[src/rtl/matmul_pkg.sv]
// -----------------------------------------------------------------------------
// matmul_pkg
// Shared definitions for the matrix-multiply core:
//   - element/word widths and element count
//   - controller state encoding
//   - the fixed 4x4 coefficient matrix A and a lookup helper
// -----------------------------------------------------------------------------
package matmul_pkg;

  localparam int DATA_W = 8;
  localparam int OUT_W  = 32;
  localparam int N_ELEM = 32;
  localparam int CNT_W  = 5;

  // Width of the raw adder-tree result: four 16-bit products summed.
  localparam int SUM_W  = 18;

  localparam logic [CNT_W-1:0] LAST_IDX = CNT_W'(N_ELEM - 1);

  typedef enum logic [2:0] {
    ST_IDLE,
    ST_LOAD,
    ST_COMPUTE,
    ST_READ,
    ST_DONE
  } state_e;

  // Coefficients stored so that A_COEF[i*4+m] = A[i][m]; the literal is
  // written MSB-first, hence the descending order.
  localparam logic [15:0][7:0] A_COEF = {
    8'd16, 8'd15, 8'd14, 8'd13,
    8'd12, 8'd11, 8'd10, 8'd9,
    8'd8,  8'd7,  8'd6,  8'd5,
    8'd4,  8'd3,  8'd2,  8'd1
  };

  function automatic logic [7:0] coef(input logic [1:0] row, input logic [1:0] col);
    return A_COEF[{row, col}];
  endfunction

endpackage

[src/rtl/matmul_res_mem.sv]
// -----------------------------------------------------------------------------
// matmul_res_mem
// 32 x 32-bit result store. Writes are synchronous, reads are combinational
// so the controller can register the read word into its output stage.
//   clk    in   system clock, rising edge
//   we     in   write enable
//   waddr  in   write address (0..31)
//   wdata  in   write data
//   raddr  in   read address (0..31)
//   rdata  out  word at raddr
// Contents are not reset; every word is rewritten before it is read.
// -----------------------------------------------------------------------------
module matmul_res_mem
  import matmul_pkg::*;
(
  input  logic             clk,
  input  logic             we,
  input  logic [CNT_W-1:0] waddr,
  input  logic [OUT_W-1:0] wdata,
  input  logic [CNT_W-1:0] raddr,
  output logic [OUT_W-1:0] rdata
);

  logic [OUT_W-1:0] mem_q [N_ELEM];

  // Storage array, written one word per cycle during the compute phase.
  always_ff @(posedge clk) begin
    if (we) begin
      mem_q[waddr] <= wdata;
    end
  end

  assign rdata = mem_q[raddr];

endmodule

[src/rtl/matmul_core.sv]
// -----------------------------------------------------------------------------
// matmul_core
// Computes P = A * X where A is a fixed 4x4 coefficient matrix and X is a 4x8
// byte matrix streamed in column-major order (byte k -> X[k%4][k/4]).
// Results are written to an internal memory one per cycle, then streamed out.
//   clk          in   system clock, rising edge
//   rst          in   asynchronous active-low reset
//   start_in     in   start request, honoured only in IDLE/DONE
//   valid_input  in   X_load holds a valid byte this cycle (LOAD only)
//   X_load       in   X byte stream
//   cs_n         out  active-low result-memory select (COMPUTE/READ)
//   ry           out  read_data valid strobe
//   read_data    out  result word, zero when ry=0
//   finish       out  high once a matrix has been fully read out
// -----------------------------------------------------------------------------
module matmul_core
  import matmul_pkg::*;
(
  input  logic              clk,
  input  logic              rst,
  input  logic              start_in,
  input  logic              valid_input,
  input  logic [DATA_W-1:0] X_load,
  output logic              cs_n,
  output logic              ry,
  output logic [OUT_W-1:0]  read_data,
  output logic              finish
);

  state_e           state_q, state_d;
  logic [CNT_W-1:0] cnt_q, cnt_d;
  logic             cs_n_q, cs_n_d;
  logic             ry_q, ry_d;
  logic [OUT_W-1:0] read_data_q, read_data_d;
  logic             finish_q, finish_d;

  logic             x_we;
  logic [DATA_W-1:0] x_q [N_ELEM];

  logic             mem_we;
  logic [CNT_W-1:0] mem_raddr;
  logic [OUT_W-1:0] mem_rdata;
  logic [OUT_W-1:0] mac_word;

  logic [1:0]       row;
  logic [2:0]       col;
  logic [15:0]      prod [4];
  logic [SUM_W-1:0] sum;

  // The shared counter addresses X during LOAD and the result word during
  // COMPUTE/READ, so result address cnt = i*8+j splits directly into row/col.
  assign row = cnt_q[4:3];
  assign col = cnt_q[2:0];

  // Four parallel multipliers feeding a flat adder tree. Column j of X sits at
  // byte indices j*4 .. j*4+3, which is just {col, m}.
  always_comb begin
    for (int m = 0; m < 4; m++) begin
      prod[m] = {8'b0, coef(row, 2'(m))} * {8'b0, x_q[{col, 2'(m)}]};
    end
    sum = ({2'b0, prod[0]} + {2'b0, prod[1]}) + ({2'b0, prod[2]} + {2'b0, prod[3]});
    mac_word = {{(OUT_W-SUM_W){1'b0}}, sum};
  end

  // In READ the output stage is loaded one word ahead of the counter; on the
  // COMPUTE->READ transition word 0 is fetched.
  assign mem_raddr = (state_q == ST_READ) ? (cnt_q + 5'd1) : '0;

  // Next-state and next-output logic for the controller.
  always_comb begin
    state_d     = state_q;
    cnt_d       = cnt_q;
    cs_n_d      = cs_n_q;
    ry_d        = 1'b0;
    read_data_d = '0;
    finish_d    = finish_q;
    x_we        = 1'b0;
    mem_we      = 1'b0;

    unique case (state_q)
      ST_IDLE, ST_DONE: begin
        if (start_in) begin
          state_d  = ST_LOAD;
          cnt_d    = '0;
          finish_d = 1'b0;
          cs_n_d   = 1'b1;
        end
      end

      ST_LOAD: begin
        if (valid_input) begin
          x_we = 1'b1;
          if (cnt_q == LAST_IDX) begin
            state_d = ST_COMPUTE;
            cnt_d   = '0;
            cs_n_d  = 1'b0;
          end else begin
            cnt_d = cnt_q + 5'd1;
          end
        end
      end

      ST_COMPUTE: begin
        mem_we = 1'b1;
        if (cnt_q == LAST_IDX) begin
          state_d     = ST_READ;
          cnt_d       = '0;
          ry_d        = 1'b1;
          read_data_d = mem_rdata;
        end else begin
          cnt_d = cnt_q + 5'd1;
        end
      end

      ST_READ: begin
        if (cnt_q == LAST_IDX) begin
          state_d  = ST_DONE;
          cnt_d    = '0;
          cs_n_d   = 1'b1;
          finish_d = 1'b1;
        end else begin
          cnt_d       = cnt_q + 5'd1;
          ry_d        = 1'b1;
          read_data_d = mem_rdata;
        end
      end

      default: begin
        state_d = ST_IDLE;
        cnt_d   = '0;
        cs_n_d  = 1'b1;
      end
    endcase
  end

  // Controller state and registered outputs; reset aborts any matrix at once.
  always_ff @(posedge clk or negedge rst) begin
    if (!rst) begin
      state_q     <= ST_IDLE;
      cnt_q       <= '0;
      cs_n_q      <= 1'b1;
      ry_q        <= 1'b0;
      read_data_q <= '0;
      finish_q    <= 1'b0;
    end else begin
      state_q     <= state_d;
      cnt_q       <= cnt_d;
      cs_n_q      <= cs_n_d;
      ry_q        <= ry_d;
      read_data_q <= read_data_d;
      finish_q    <= finish_d;
    end
  end

  // X register file; contents only matter after a full load, so no reset.
  always_ff @(posedge clk) begin
    if (x_we) begin
      x_q[cnt_q] <= X_load;
    end
  end

  matmul_res_mem u_res_mem (
    .clk   (clk),
    .we    (mem_we),
    .waddr (cnt_q),
    .wdata (mac_word),
    .raddr (mem_raddr),
    .rdata (mem_rdata)
  );

  assign cs_n      = cs_n_q;
  assign ry        = ry_q;
  assign read_data = read_data_q;
  assign finish    = finish_q;

endmodule

[config.mk]
export PLATFORM = ihp-sg13g2
export DESIGN_NAME = matmul_core
export DESIGN_NICKNAME = d
export VERILOG_FILES = /design/src/rtl/matmul_pkg.sv /design/src/rtl/matmul_res_mem.sv /design/src/rtl/matmul_core.sv
export SDC_FILE = /design/constraint.sdc
export NUM_CORES = 1
export LEC_CHECK = 0
export ABC_AREA = 0
export ABC_CLOCK_PERIOD_IN_PS = 5900
export BUFFER_PORTS_ARGS = -buffer_cell sg13g2_buf_2
export CAP_MARGIN = 20
export CORE_ASPECT_RATIO = 0.5
export CORE_UTILIZATION = 35
export DETAILED_ROUTE_END_ITERATION = 8
export HOLD_SLACK_MARGIN = 0.08
export SETUP_SLACK_MARGIN = 0.15
export SYNTH_ARGS = -nofsm -noshare
export SYNTH_HDL_FRONTEND = slang
export SYNTH_SLANG_ARGS = --single-unit
export TNS_END_PERCENT = 50
[constraint.sdc]
create_clock -name clk -period 5.9 [get_ports clk]
set_input_delay 0.59 -clock clk [delete_from_list [all_inputs] [get_ports clk]]
set_output_delay 0.59 -clock clk [all_outputs]
set_load 0.05 [all_outputs]
# Word-level counts from Yosys, hierarchy flattened
# Memories as Yosys holds them, arrays and structs flattened.
# Cells that the tools add are included.
# word_totals
register_bits	43
latch_bits	0
ram_bits	832
rom_bits	0
in_bits	12
word_cells	78
mem_count	2
# memory_table
memory	words	word_bits	rd	rd_clocked_by_memory_dff	wr	line	rtl
u_res_mem.mem_q	32	18	1	0	1	matmul_res_mem.sv:24	logic [OUT_W-1:0] mem_q [N_ELEM];
x_q	32	8	4	0	1	matmul_core.sv:38	logic [DATA_W-1:0] x_q [N_ELEM];
# classes
add_sub_neg	4
n_mul	4
div_mod_pow	0
n_lt_le_gt_ge	4
n_eq_ne	10
shift	0
n_mux	39
bitwise_logic	1
n_reduce_logical	8
# ops
cell	n
$bmux 8 s2	4
$mul 8x8->16	4
$mux 32	2
$pmux 32 s2	1
$add 16x16->17	2
$mux 8	4
$lt 4x5->1 const B	4
$mux 5	4
$add 17x17->18	1
$mux 3	5
$pmux 5 s3	1
$mux 1	14
$pmux 3 s4	1
$reduce_and 5->1	2
$ne 2x2->1 const B	4
$eq 3x2->1 const B	2
$add 5x1->5 const B	1
$eq 5x5->1 const B	1
$pmux 1 s2	2
$pmux 1 s4	1
$reduce_or 2->1	2
$eq 3x1->1 const B	1
$eq 3x3->1 const B	1
$logic_not 3->1	1
5 further kinds	5

# Longest topological paths before layout
# Gate-level depths: netlist of the first run.
# logic_depth
ltp_word	5
depth_mapped	34

# Modules after synthesis
# Synthesis of the first run repeated with hierarchy kept, for this count alone.
# hier_totals
cells_unflattened	5093
area_unflattened_um2	126861.1
# by_module_without_submodules
module	instances	cells_each	area_each_um2
matmul_res_mem	1	2978	90137.0
matmul_core	1	2115	36724.1

# Worst setup path after synthesis of the first run
# Ideal clock, no wire load.
# synth_timing
path_type	register -> register
from	register cnt_q[1]
to	memory u_res_mem.mem_q[17][12] (netlist bit)
arrival_ns	3.784
required_ns	5.778
setup_slack_ns	1.995
path_stages_with_launch	31
cell_sequence	dfrbpq_1 > buf_16 > buf_16 > buf_16 > mux4_1 > mux2_2 > buf_8 > xor2_1 > xor2_1 > and3_2 > or3_1 > buf_4 > a22oi_1 > nor3_2 > or3_1 > buf_8 > nand2_2 > a221oi_1 > buf_2 > a221oi_1 > or4_1 > buf_2 > a221oi_1 > a221oi_1 > buf_4 > a221oi_1 > or4_1 > nand4_1 > buf_4 > buf_16 > mux2_1
# synth_via
elab_chain_len	4
elab_cells_between_ends	8
classes_between	add/sub (3); mul (4); memory (1)
# synth_lines
item	line	rtl
start: declaration	matmul_core.sv:31	logic [CNT_W-1:0] cnt_q, cnt_d;
start signal: assignment	matmul_core.sv:147	cnt_q <= cnt_d;
$mem_v2 32x8	n/a	
$mul 8x8->16	matmul_core.sv:59	prod[m] = {8'b0, coef(row, 2'(m))} * {8'b0, x_q[{col, 2'(m)}]};
$add 16x16->17	matmul_core.sv:61	sum = ({2'b0, prod[0]} + {2'b0, prod[1]}) + ({2'b0, prod[2]} + {2'b0, prod[3]});
$add 17x17->18	matmul_core.sv:61	
end: declaration	matmul_res_mem.sv:24	
# Several ways; a longest one is shown, not always the timed one.

# Worst setup path in the final report of the first run
# layout_timing
from	register cnt_q[2]
to	memory u_res_mem.mem_q[8][12] (netlist bit)
# Same word-level chain as after synthesis.

==> results.md, run 1 <==
Floorplan:
- The die area is 249000 µm².
- After floorplanning, the core was sized to cover 213000 µm².
- The number of core rows is 86.
- The initial core utilization is 35.2%.
- In this run the count of I/O pins placed on the die edge is 47.
- The design received a total of 0 well taps at floorplan.
- The die is 362 µm tall.
- Measured along the x axis, the die boundary spans 689 µm.

Synthesis:
- The cell count after synthesis is 4287.
- For this run, the number of Yosys warnings is 1.
- Of the total synthesized cell area, the portion taken by XOR and XNOR cells is 2.97%.
- The cell area after synthesis is 74900 µm².
- In this run the mean area of a mapped cell was 17.5 µm².
- The synthesized netlist devotes 12.3% of its cell area to compound gates.
- The simple-gate share of the synthesized area is 15.5%.
- The number of distinct library cells after synthesis is 43.
- Among all flip-flop cells after synthesis, the most frequent one is sg13g2_dfrbpq_1.
- The combinational family with the most area after synthesis is simple AND/OR/NAND/NOR gates.
- The sequential cell area fraction in the yosys report is 47.9%.
- Of the post-synthesis cell area, the part taken by muxes is 14.2%.
- In this run, synthesis produced a sequential element count of 732.

Global routing:
- The largest net degree at the start of global routing is 17.
- The via count of the first global-routing pass came to 32500.
- The wire length of the first global-routing pass is 236 mm.
- The most used routing layer in global routing is Metal2.
- Global routing used 7.92% of the available tracks.
- The global routing Metal3 resource utilization is 13.2%.
- The final global-route overflow total is 0.
- The global routing Metal4 resource utilization is 0.334%.
- The initial antenna violation count is 0.
- The Metal2 demand-to-capacity share in global routing is 18.7%.

Timing:
- The number of pins exceeding their max-slew limit in the final report was 0.
- The worst pin sits at a relative slew slack of 55.6%.
- The time the final worst path needs with I/O delays and setup is 5.30 ns.
- The hold violation count in the final report is 0.
- In the final timing run, aggregate negative setup slack is 0 ns.
- The ratio of final minimum period to clock period is 89.9%.
- On the final layout, the worst clock skew is 0.0357 ns.
- The max-fanout violation count came to 1.
- The transition time at the pin with the least slew margin is 1.11 ns.
- The timing-limited maximum frequency is 189 MHz.
- The total setup violations reported at the end of the flow is 0.
- Setup repair after global routing left no endpoint under its margin.

Route:
- For this block, the routed nets add up to 158 mm of wire.
- The count of nets left with antenna violations once routing finished came out at 0.
- The detailed-route vias per instance is 6.40.
- After the first detailed-routing iteration, the DRC count stood at 1829.
- The average wire length per cell after detail routing is 31.1 µm.
- The via count of the routed design is 32400.
- In the routed design, unresolved DRC markers number 0.
- Before antenna repair, the detailed router went through 5 iterations.

Critical path:
- At the worst endpoint, the required time is 6.13 ns.
- The worst endpoint data arrival time is 5.54 ns.
- For the worst flop-to-flop path, the logic depth is 27.
- The kind of start point of the critical path is a flop.
- The minimum setup slack among reg-to-reg paths is 0.60 ns.
- In this run the critical register-to-register path is captured at u_res_mem.mem_q[8][12]$_DFFE_PP_.
- The classification of the worst setup path is flop to flop.
- The most critical setup path has its startpoint at cnt_q[2]$_DFFE_PN0P_.
- The type of element capturing the critical path is a flop.
- The maximum fanout along the worst path is 8.
- The launching point of the worst reg2reg path is cnt_q[2]$_DFFE_PN0P_.

Clocking:
- CTS built an H-tree with a depth of 4.
- After clock tree synthesis, the clock-pin slew on the worst setup and hold paths is 0.03 ns.
- TritonCTS built the clock tree.
- The number of buffers added by the clock tree synthesis step is 109.
- The clock reaches the later pin of the worst-skew pair after 0.36 ns.
- For this design, the sink count on the clock tree is 732.
- The cell chosen for the clock root is sg13g2_buf_16.
- Counting along the longest clock path gives a buffer depth of 3.
- The number of buffers inserted by hold repair at cts is 0.

Status:
- The run finished, with violations left.
- The final reports fail on max-fanout violations.

Place:
- The weighted congestion at the end of routability-driven global placement is 0.465.
- The count of buffers inserted at the top-level ports is 31.
- Detailed placement ended at an HPWL of 123 mm.
- In this run, placement finished with an instance count of 4931.

Layout:
- The finished layout holds 5069 standard cells, fillers aside.
- Leaving out fill and tap cells, the most frequent cells in the layout are sg13g2_dfrbpq_1 (732), sg13g2_tiehi (704), sg13g2_o21ai_1 (655).
- The number of antenna repair diodes is 0.
- The net total in the final layout is 5077.
- Leaving out fill and tap cells, the most frequent cell in the layout is sg13g2_dfrbpq_1.
- In the final layout, the share of cells above drive strength 1 is 3.81%.
- The synthesis-to-layout area growth is 12.0%.
- After filler insertion, the fill cell instance count of the layout stands at 12900.

Min path:
- The path type of the worst min-delay path is flop to flop.
- The launch instance of the worst min-delay path is u_res_mem.mem_q[2][12]$_DFFE_PP_.
- The depth of the worst hold-timing path is 1.
- The path with the worst hold slack has its endpoint at u_res_mem.mem_q[2][12]$_DFFE_PP_.

Job:
- The number of max-capacitance violations reported is 0.
==> worst max-delay path: stages (launching register included) <==
cell and delay (ns):
sg13g2_dfrbpq_1 0.28, sg13g2_buf_1 0.20, sg13g2_buf_1 0.16, sg13g2_buf_1 0.19, sg13g2_or3_1 0.14, sg13g2_o21ai_1 0.06
sg13g2_a221oi_1 0.19, sg13g2_buf_1 0.21, sg13g2_buf_1 0.17, sg13g2_nand2_1 0.17, sg13g2_nor3_1 0.31, sg13g2_xor2_1 0.19
sg13g2_xnor2_1 0.23, sg13g2_xor2_1 0.17, sg13g2_xnor2_1 0.28, sg13g2_xnor2_1 0.17, sg13g2_xnor2_1 0.16, sg13g2_a22oi_1 0.14
sg13g2_or2_1 0.16, sg13g2_a221oi_1 0.17, sg13g2_xor2_1 0.19, sg13g2_nand2b_1 0.16, sg13g2_a22oi_1 0.09, sg13g2_nand4_1 0.28
sg13g2_buf_1 0.17, sg13g2_buf_1 0.16, sg13g2_buf_1 0.20, sg13g2_mux2_1 0.16
==> how the worst max path moves through the flow <==
stage / slack, ns / to / cells after the start
detailed placement: 0.48 / u_res_mem.mem_q[13][12]$_DFFE_PP_ / 24
global placement: 0.63 / u_res_mem.mem_q[15][12]$_DFFE_PP_ / 25
floorplan: 1.99 / u_res_mem.mem_q[17][12]$_DFFE_PP_ / 30
finish: 0.60 / u_res_mem.mem_q[8][12]$_DFFE_PP_ / 27
CTS: 0.46 / u_res_mem.mem_q[13][12]$_DFFE_PP_ / 27
global route: 0.15 / u_res_mem.mem_q[8][12]$_DFFE_PP_ / 30
==> through the flow <==
stage | area (µm²) | hold slack (ns) | setup slack [ns] | utilization, %
5_1_grt | 83800 | 0.269 | 0.152 | 39.4
6_report | 83800 | 0.268 | 0.598 | 39.4
3_5_place_dp | 78500 | 0.263 | 0.476 | 36.9
4_1_cts | 83600 | 0.271 | 0.456 | 39.3
3_3_place_gp | 78500 | 0.263 | 0.626 | 36.9
2_1_floorplan | 80100 | 0.252 | 1.99 | -
==> timing repair <==
action | 4_1_cts | 5_1_grt
hold endpoints to repair | 0 | 0
setup endpoints to repair | 0 | 49
setup buffers | 0 | 23
gates resized for setup | 0 | 8
==> kinds of logic after synthesis <==
group,after synthesis
muxes,484
xor gates and xnor gates,153
and+or+nand+nor,1387
DFF,732
buffers and inverters,581
AOI/OAI and AO/OA,948
other,2
==> layout make-up <==
cell class	count	area (µm²)	area share, %
Multi-Input combinational cell	2972	33700	40.2
Timing Repair Buffer	476	3570	4.26
Tie cell	722	5240	6.25
Clock inverter	1	5.44	0.00649
Clock buffer	114	5150	6.14
Inverter	52	298	0.355
Sequential cell	732	35900	42.8
==> per-layer routing <==
| metal | share of wire (%) | up-vias | wire (µm) |
|---|---|---|---|
| Metal3 | 45 | 918 | 71200 |
| Metal5 | 0.089 | - | 140 |
| Metal2 | 51 | 15300 | 79800 |
| Metal1 | - | 16200 | - |
| Metal4 | 4.1 | 22 | 6500 |
==> synthesized netlist by cell type (10+ instances only) <==
master / number / share of area [%]
sg13g2_nand3_1: 97 / 1.2
sg13g2_nor4_1: 18 / 0.26
sg13g2_nand4_1: 20 / 0.29
sg13g2_or3_1: 34 / 0.58
sg13g2_mux4_1: 93 / 4.7
sg13g2_and4_1: 12 / 0.23
sg13g2_buf_2: 70 / 0.85
sg13g2_or2_1: 68 / 0.82
sg13g2_buf_4: 43 / 0.83
sg13g2_a21o_1: 48 / 0.81
sg13g2_nand3b_1: 16 / 0.27
sg13g2_a22oi_1: 43 / 0.62
sg13g2_and3_1: 16 / 0.27
sg13g2_mux2_1: 390 / 9.5
sg13g2_inv_1: 50 / 0.36
sg13g2_a221oi_1: 66 / 1.3
sg13g2_buf_16: 10 / 0.61
sg13g2_and2_1: 70 / 0.85
sg13g2_o21ai_1: 655 / 7.9
sg13g2_nand2_1: 613 / 5.9
sg13g2_a21oi_1: 131 / 1.6
sg13g2_buf_1: 384 / 3.7
sg13g2_dfrbpq_1: 732 / 48
sg13g2_xnor2_1: 119 / 2.3
sg13g2_nor3_1: 80 / 0.97
sg13g2_nor2b_1: 23 / 0.28
sg13g2_nand2b_1: 65 / 0.79
sg13g2_nor2_1: 228 / 2.2
sg13g2_xor2_1: 34 / 0.66
sg13g2_buf_8: 22 / 0.69
==> sequential cells by signal, summed over array words and instances, names as in the netlist <==
| name | cells |
|---|---|
| state_q | 3 |
| finish | 1 |
| cnt_q | 5 |
| u_res_mem.mem_q | 448 |
| read_data | 17 |
| ry | 1 |
| x_q | 256 |
| cs_n | 1 |
Power of run 1 is not shown: default switching activity piles up to over one toggle a cycle in this logic, so the estimate is an artifact.
==> inputs of run 2 (changes only) <==
--- a/config.mk
+++ b/config.mk
@@ -7,13 +7,15 @@
 export LEC_CHECK = 0
 export ABC_AREA = 0
 export ABC_CLOCK_PERIOD_IN_PS = 5900
-export BUFFER_PORTS_ARGS = -buffer_cell sg13g2_buf_2
 export CAP_MARGIN = 20
 export CORE_ASPECT_RATIO = 0.5
 export CORE_UTILIZATION = 35
 export DETAILED_ROUTE_END_ITERATION = 8
+export DONT_BUFFER_PORTS = 1
 export HOLD_SLACK_MARGIN = 0.08
+export RECOVER_POWER = 100
 export SETUP_SLACK_MARGIN = 0.15
+export SKIP_LAST_GASP = 1
 export SYNTH_ARGS = -nofsm -noshare
 export SYNTH_HDL_FRONTEND = slang
 export SYNTH_SLANG_ARGS = --single-unit
==> run 2 against run 1 <==
The flow still finishes with violations (max-fanout violations). First-iteration DRC count grew 19%. Setup slack worse by 0.064 ns. Maximum frequency fell by 1.2%. Core utilization shrank 0.37 points. Clock skew decreased by 0.0085 ns. Count of clock-buffer cells in the layout down 1. Sequential share of layout area increased by 0.40 points. Wire length is 2.1% higher. Via count down 0.35%.
==> results.md, run 2 (same netlist as run 1, synthesis figures left out) <==
Global routing:
- The initial antenna violation count is 0.
- For this run, the total global-route usage over all layers was measured as 8.12%.
- The wire length of the first global-routing pass is 239 mm.
- The final global-route overflow total is 0.
- The via count of the first global-routing pass was 32300.
- Entering global routing, the biggest net connects 33 pins.

Status:
- The checks that failed: max-fanout violations.
- The run finished, with violations left.

Critical path:
- The classification of the worst setup path is flop to flop.
- The kind of start point of the critical path is a flop.
- The destination of the critical timing path is u_res_mem.mem_q[7][10]$_DFFE_PP_.
- The type of element capturing the critical path is a flop.
- The worst register-to-register path ends at u_res_mem.mem_q[7][10]$_DFFE_PP_.
- The data required time of the worst path is 6.13 ns.
- The largest individual stage delay along the critical path comes from the cell sg13g2_nor4_1.
- In this run the worst path has a maximum fanout of 7.
- The worst endpoint data arrival time is 5.60 ns.
- For this run, the slowest stage of the critical path takes 0.61 ns.
- Walking the worst path, the cells encountered are buf_1 -> buf_1 -> mux2_1 -> nor2_1 -> nor4_1 -> o21ai_1 -> and3_1 -> o21ai_1 -> a21o_1 -> nand3_1 -> a21o_1 -> and3_2 -> or2_1 -> xnor2_1 -> or4_1 -> a221oi_1 -> a221oi_1 -> a221oi_1 -> nor2_1 -> xnor2_1 -> buf_2 -> buf_1 -> o21ai_1.
- The minimum setup slack among reg-to-reg paths is 0.53 ns.
- The worst register-to-register path begins at cnt_q[1]$_DFFE_PN0P_.
- The start point of the critical path is cnt_q[1]$_DFFE_PN0P_.
- The cell depth of the worst flop-to-flop path is 23.

Floorplan:
- The number of tap instances is 0.
- The die width is 689 µm.
- The count of pins on the block boundary is 47.
- The vertical die dimension is 362 µm.
- The initial utilization of the core area, before any placement, comes to 35.2%.
- The number of core rows is 86.
- The core footprint is 213000 µm².
- The die area is 249000 µm².

Route:
- For this run, the detailed router's first-pass iteration total came to 5.
- The remaining number of nets flagged by the antenna check after routing is 0.
- Across all layers, the routed design uses 32300 vias.
- In the routed design, unresolved DRC markers number 0.
- Dividing the detail-routed via count by the number of cells gives 6.49.
- After the first detailed-routing iteration, the DRC count stood at 2173.
- The average wire length per cell after detail routing is 32.3 µm.
- The routed wire length is 161 mm.

Min path:
- The path class of the tightest hold or removal check is flop to flop.

Layout:
- The repair_antennas step left the layout with diodes totalling 0.
- After routing the design area is 83000 µm².
- The register with the most flip-flops in the layout has 448 of them.
- The library cell used most frequently in the layout, excluding fill and tap cells, is sg13g2_dfrbpq_1.
- The filler-free cell count of the finished design is 4981.
- The net total in the final layout is 4990.
- The synthesis-to-layout area growth is 10.9%.
- More flip-flops sit in one register than any other, and that register is u_res_mem.mem_q.
- The layout filler cell count is 12900.
- Of the cells placed in the final design, the portion with a size suffix greater than 1 is 2.95%.
- The library cells used most frequently in the layout, excluding fill and tap cells, are sg13g2_dfrbpq_1 (732), sg13g2_tiehi (704), sg13g2_o21ai_1 (655).

Clocking:
- The number of sinks handled by clock tree synthesis is 732.
- The quantity of gates resized following cts is 0.
- The insertion delay to the later sink of the worst-skew pair is 0.37 ns.
- The tree is rooted in a sg13g2_buf_16.
- After clock tree synthesis, the clock-pin slew on the worst setup and hold paths is 0.03 ns.
- TritonCTS created 109 clock buffers.
- The TritonCTS clock tree is built.
- In this run the number of H-tree levels came out at 4.
- The number of buffers inserted by hold repair at cts is 0.
- The post-CTS setup buffer count is 0.
- The longest clock path from root to sink contains 3 buffers.

Timing:
- Setup repair after global routing could not meet its margin everywhere.
- The total negative slack for setup checks is 0 ns.
- The worst path in the final design needs a cycle of 5.37 ns, including I/O delays and setup.
- The transition time at the pin with the least slew margin is 1.08 ns.
- The total setup violations reported at the end of the flow is 0.
- The worst-case headroom to the max-slew limit is 57.0%.
- The max-fanout violation count is 1.
- The hold violation count in the final report is 0.
- The number of pins exceeding their max-slew limit in the final report is 0.
- The clock arrives with 0.0272 ns of skew.
- The ratio of final minimum period to clock period is 91.0%.
- The timing-limited maximum frequency is 186 MHz.

Place:
- During placement, the flow inserted port buffers numbering 0.
- The cell area after placement is 77900 µm².
- The final HPWL from detailed placement is 125 mm.
- The instance count after placement with tap cells included is 4866.
- The congestion estimate from routability-driven global placement came to 0.509.

Job:
- Across the run, the number of max-cap violations was 0.
run 2: through the flow:
stage | util, % | hold WS [ns] | worst slack (ns)
2_1_floorplan | - | 0.252 | 1.99
4_1_cts | 39.1 | 0.227 | 0.595
6_report | 39.1 | 0.268 | 0.534
3_3_place_gp | 36.7 | 0.264 | 0.703
5_1_grt | 39.1 | 0.213 | 0.0895
3_5_place_dp | 36.7 | 0.264 | 0.579
run 2: worst max-delay path: cells and delay by family (launching register included):
kind	cells	cell delay, ns
mux	1	0.22
simple gates	8	1.63
flops	1	0.28
buf+inv	4	0.95
xor+xnor	2	0.55
compound gates	8	1.60
run 2: worst min path at each step:
stage / start / end / slack [ns] / depth (start not counted)
global placement: u_res_mem.mem_q[9][13]$_DFFE_PP_ / u_res_mem.mem_q[9][13]$_DFFE_PP_ / 0.26 / 1
finish: u_res_mem.mem_q[5][12]$_DFFE_PP_ / u_res_mem.mem_q[5][12]$_DFFE_PP_ / 0.27 / 1
CTS: rst / ry$_DFF_PN0_ / 0.23 / 0
floorplan: u_res_mem.mem_q[2][12]$_DFFE_PP_ / u_res_mem.mem_q[2][12]$_DFFE_PP_ / 0.25 / 1
detailed placement: u_res_mem.mem_q[2][12]$_DFFE_PP_ / u_res_mem.mem_q[2][12]$_DFFE_PP_ / 0.26 / 1
global route: rst / ry$_DFF_PN0_ / 0.21 / 0
run 2: cell type report:
type                       count  area, µm²  share of cell area, %
clock buffer                 113       5130                   6.17
timing repair buffer         389       2840                   3.42
clock inverter                 1       10.9                 0.0131
inverter                      52        298                  0.358
multi-input combinational   2972      33700                   40.5
sequential                   732      35900                   43.2
tie                          722       5240                   6.31
run 2: metal layers:
layer   routed length (µm)  part of all wire, %  vias up  track usage [%]
Metal3               74300                   46     1007             13.8
Metal5                 593                 0.37        -           0.0351
Metal4                6720                  4.2       57            0.350
Metal1                   -                    -    16100                -
Metal2               79300                   49    15200             18.7
Power of run 2 is left out for the same reason.
==> inputs of run 3 (changes only) <==
--- a/config.mk
+++ b/config.mk
@@ -12,6 +12,7 @@
 export CORE_UTILIZATION = 35
 export DETAILED_ROUTE_END_ITERATION = 8
 export DONT_BUFFER_PORTS = 1
+export GPL_TIMING_DRIVEN = 0
 export HOLD_SLACK_MARGIN = 0.08
 export RECOVER_POWER = 100
 export SETUP_SLACK_MARGIN = 0.15
==> run 3 against run 2 <==
The run still ends with max-fanout violations unresolved. Die area unchanged. Clock skew up 0.011 ns. Setup slack worse by 0.27 ns. Count of clock-buffer cells in the layout unchanged. Flip-flop and latch count unchanged. Core utilization up 2.4 points. Global-route usage up 2.4 points. Via count up 12%. Sequential share of layout area down 2.5 points. Critical path type unchanged.
==> results.md, run 3 (same netlist as run 1, synthesis figures left out) <==
Layout:
- The post-route cell area is 88100 µm².
- The net total in the final layout is 5473.
- Cells with a size suffix above 1 make up 6.39% of the layout.
- Fill cells in the final layout number 12800.
- The area of combinational cells with multiple inputs is 33700 µm².
- The top cell types in the final layout, fill and taps aside, are sg13g2_dfrbpq_1 (732), sg13g2_tiehi (704), sg13g2_buf_1 (676).
- The synthesis-to-layout area growth is 17.6%.
- The register with the most flip-flops in the layout has 448 of them.
- The register with the most flip-flops is u_res_mem.mem_q.
- The area used by sequential logic in the layout is 35900 µm².
- The most common cell after layout, fill and taps aside is sg13g2_dfrbpq_1.
- The number of antenna repair diodes is 0.

Clocking:
- The insertion delay to the later sink of the worst-skew pair is 0.38 ns.
- The maximum level of the CTS H-tree is 4.
- The TritonCTS clock tree is built.
- Clock-pin slew was measured on the worst setup and hold paths at 0.02 ns.
- The number of buffers added by the clock tree synthesis step is 109.
- The longest clock path from root to sink contains 3 buffers.
- The number of buffers inserted by hold repair at cts is 0.
- For this design, the sink count on the clock tree is 732.
- CTS placed an instance of sg13g2_buf_16 at the clock tree root.

Critical path:
- STA classifies the critical path endpoint as a flop.
- The worst-path cell with the longest stage delay is sg13g2_buf_2.
- The critical path crosses 31 cells after its start point.
- Among cell families on the critical path, the largest total delay comes from buffers and inverters.
- By startpoint and endpoint, the worst setup path is classified as flop to flop.
- The delay of the slowest critical-path stage is 0.27 ns.
- The most frequent cell on the critical path is sg13g2_buf_4.
- The cell depth of the worst flop-to-flop path is 31.
- The maximum fanout along the worst path is 8.
- The worst endpoint data arrival time is 5.78 ns.
- The critical path contains buffers and inverters numbering 23 combined.
- For the worst setup path, the data required time is 6.05 ns.
- The kind of start point of the critical path is a flop.

Timing:
- The worst-case headroom to the max-slew limit is 78.7%.
- After layout, the worst setup slack is 0.268 ns.
- The number of pins exceeding their max-slew limit in the final report is 0.
- The total setup violations reported at the end of the flow is 0.
- For the pin with the worst max-slew slack, the measured transition is 0.533 ns.
- The ratio of final minimum period to clock period is 95.5%.
- The tightest hold path in the finished design has a slack of 0.269 ns.
- The max-fanout violation count is 1.
- After layout, the minimum clock period comes to 5.63 ns.
- Summed over all failing endpoints, the final setup total negative slack is 0 ns.
- Setup repair after global routing could not meet its margin everywhere.
- The worst-case clock skew is 0.0383 ns.
- Based on the critical path, the design can be clocked at up to 178 MHz.
- The hold violation count in the final report was 0.

Route:
- The first TritonRoute pass finished after 8 iterations.
- The detailed router placed 36100 vias in this run.
- In this run, the number of DRC markers left after iteration 0 of detailed routing was 2873.
- The remaining number of nets flagged by the antenna check after routing is 0.
- The total DRC errors in the routed layout is 0.
- Dividing the detail-routed wire length by the instance count gives 38.4 µm.
- In the routed layout, each cell is associated on average with a via count of 6.61.
- The routed wire length is 210 mm.

Floorplan:
- For this configuration, the core starts out at a cell density of 35.2%.
- In this run the vertical extent of the chip is 362 µm.
- In this run the standard cell core region covers 213000 µm².
- The number of core rows is 86.
- The die area is 249000 µm².
- From left edge to right edge, the die measures 689 µm.
- The flow inserted 0 tap cells.
- The count of pins on the block boundary is 47.

Global routing:
- The via count of the first global-routing pass came to 35200.
- The initial antenna violation count is 0.
- The final global-route overflow total is 0.
- The first global-routing pass estimated 296 mm of wire.
- The global routing usage summed across all routing layers is 10.6%.
- The largest net degree at the start of global routing is 29.

Place:
- The congestion estimate from routability-driven global placement came to 0.522.
- The worst-case setup slack after placement is -2.04 ns.
- In this run the cell area measured after placement is 82300 µm².
- The count of buffers inserted at the top-level ports is 0.
- The final HPWL from detailed placement is 167 mm.

Min path:
- Along the worst hold path, the cell count comes to 1.
- The min-delay analysis places its worst path in the category flop to flop.

Job:
- The number of max-capacitance violations reported is 0.

Status:
- The run finished, with violations left.
- The final reports fail on max-fanout violations.
==> run 3: changes by cell type in the layout (fill, tap and decap cells not counted), sizes merged <==
| cell | previous run | this run |
|---|---|---|
| inv | 53 | 54 |
| buf | 502 | 985 |
==> run 3: final timing paths <==
path                                                   from                          endpoint  slack (ns)
max                                    cnt_q[0]$_DFFE_PN0P_            read_data[1]$_DFF_PN0_        0.27
min                        u_res_mem.mem_q[2][12]$_DFFE_PP_  u_res_mem.mem_q[2][12]$_DFFE_PP_        0.27
max reg2reg                            cnt_q[0]$_DFFE_PN0P_            read_data[1]$_DFF_PN0_        0.27
min reg2reg                u_res_mem.mem_q[2][12]$_DFFE_PP_  u_res_mem.mem_q[2][12]$_DFFE_PP_        0.27
max in group asynchronous                               rst              cnt_q[2]$_DFFE_PN0P_        5.53
min in group asynchronous                               rst           read_data[11]$_DFF_PN0_        0.33
==> run 3: layer usage <==
metal / wire [µm] / global-route usage (%) / vias up
Metal4: 16800 / 0.904 / 98
Metal1: - / - / 17100
Metal5: 1600 / 0.147 / -
Metal3: 97700 / 18.1 / 1881
Metal2: 93800 / 23.5 / 17100
==> run 3: repair_timing <==
item | in CTS | in global routing
setup buffers | 6 | 37
gates resized for setup | 51 | 45
endpoints found under the setup margin | 265 | 173
pin swaps | 6 | 33
==> run 3: worst register-to-register path, delay by kind of cell, from the launching register on <==
family,cells,stage delay [ns]
compound gates,2,0.31
flops,1,0.19
simple gates,5,0.65
xor+xnor,1,0.14
buf+inv,23,4.15
==> run 3: cell type report <==
cell class | instances | share of cell area (%)
multi-input combinational | 2972 | 38.3
tie | 722 | 5.95
buffer | 529 | 5.72
clock buffer | 113 | 5.82
clock inverter | 2 | 0.0165
timing repair buffer | 343 | 3.12
inverter | 52 | 0.346
sequential | 732 | 40.7
==> run 3: stage by stage <==
stage | util [%] | cells
after floorplan | - | 5007
after global placement | 37.7 | 5007
after detailed placement | 38.7 | 5307
after CTS | 41.2 | 5428
after global routing | 41.4 | 5465
final | 41.4 | 5465
Power of run 3 is left out for the same reason.
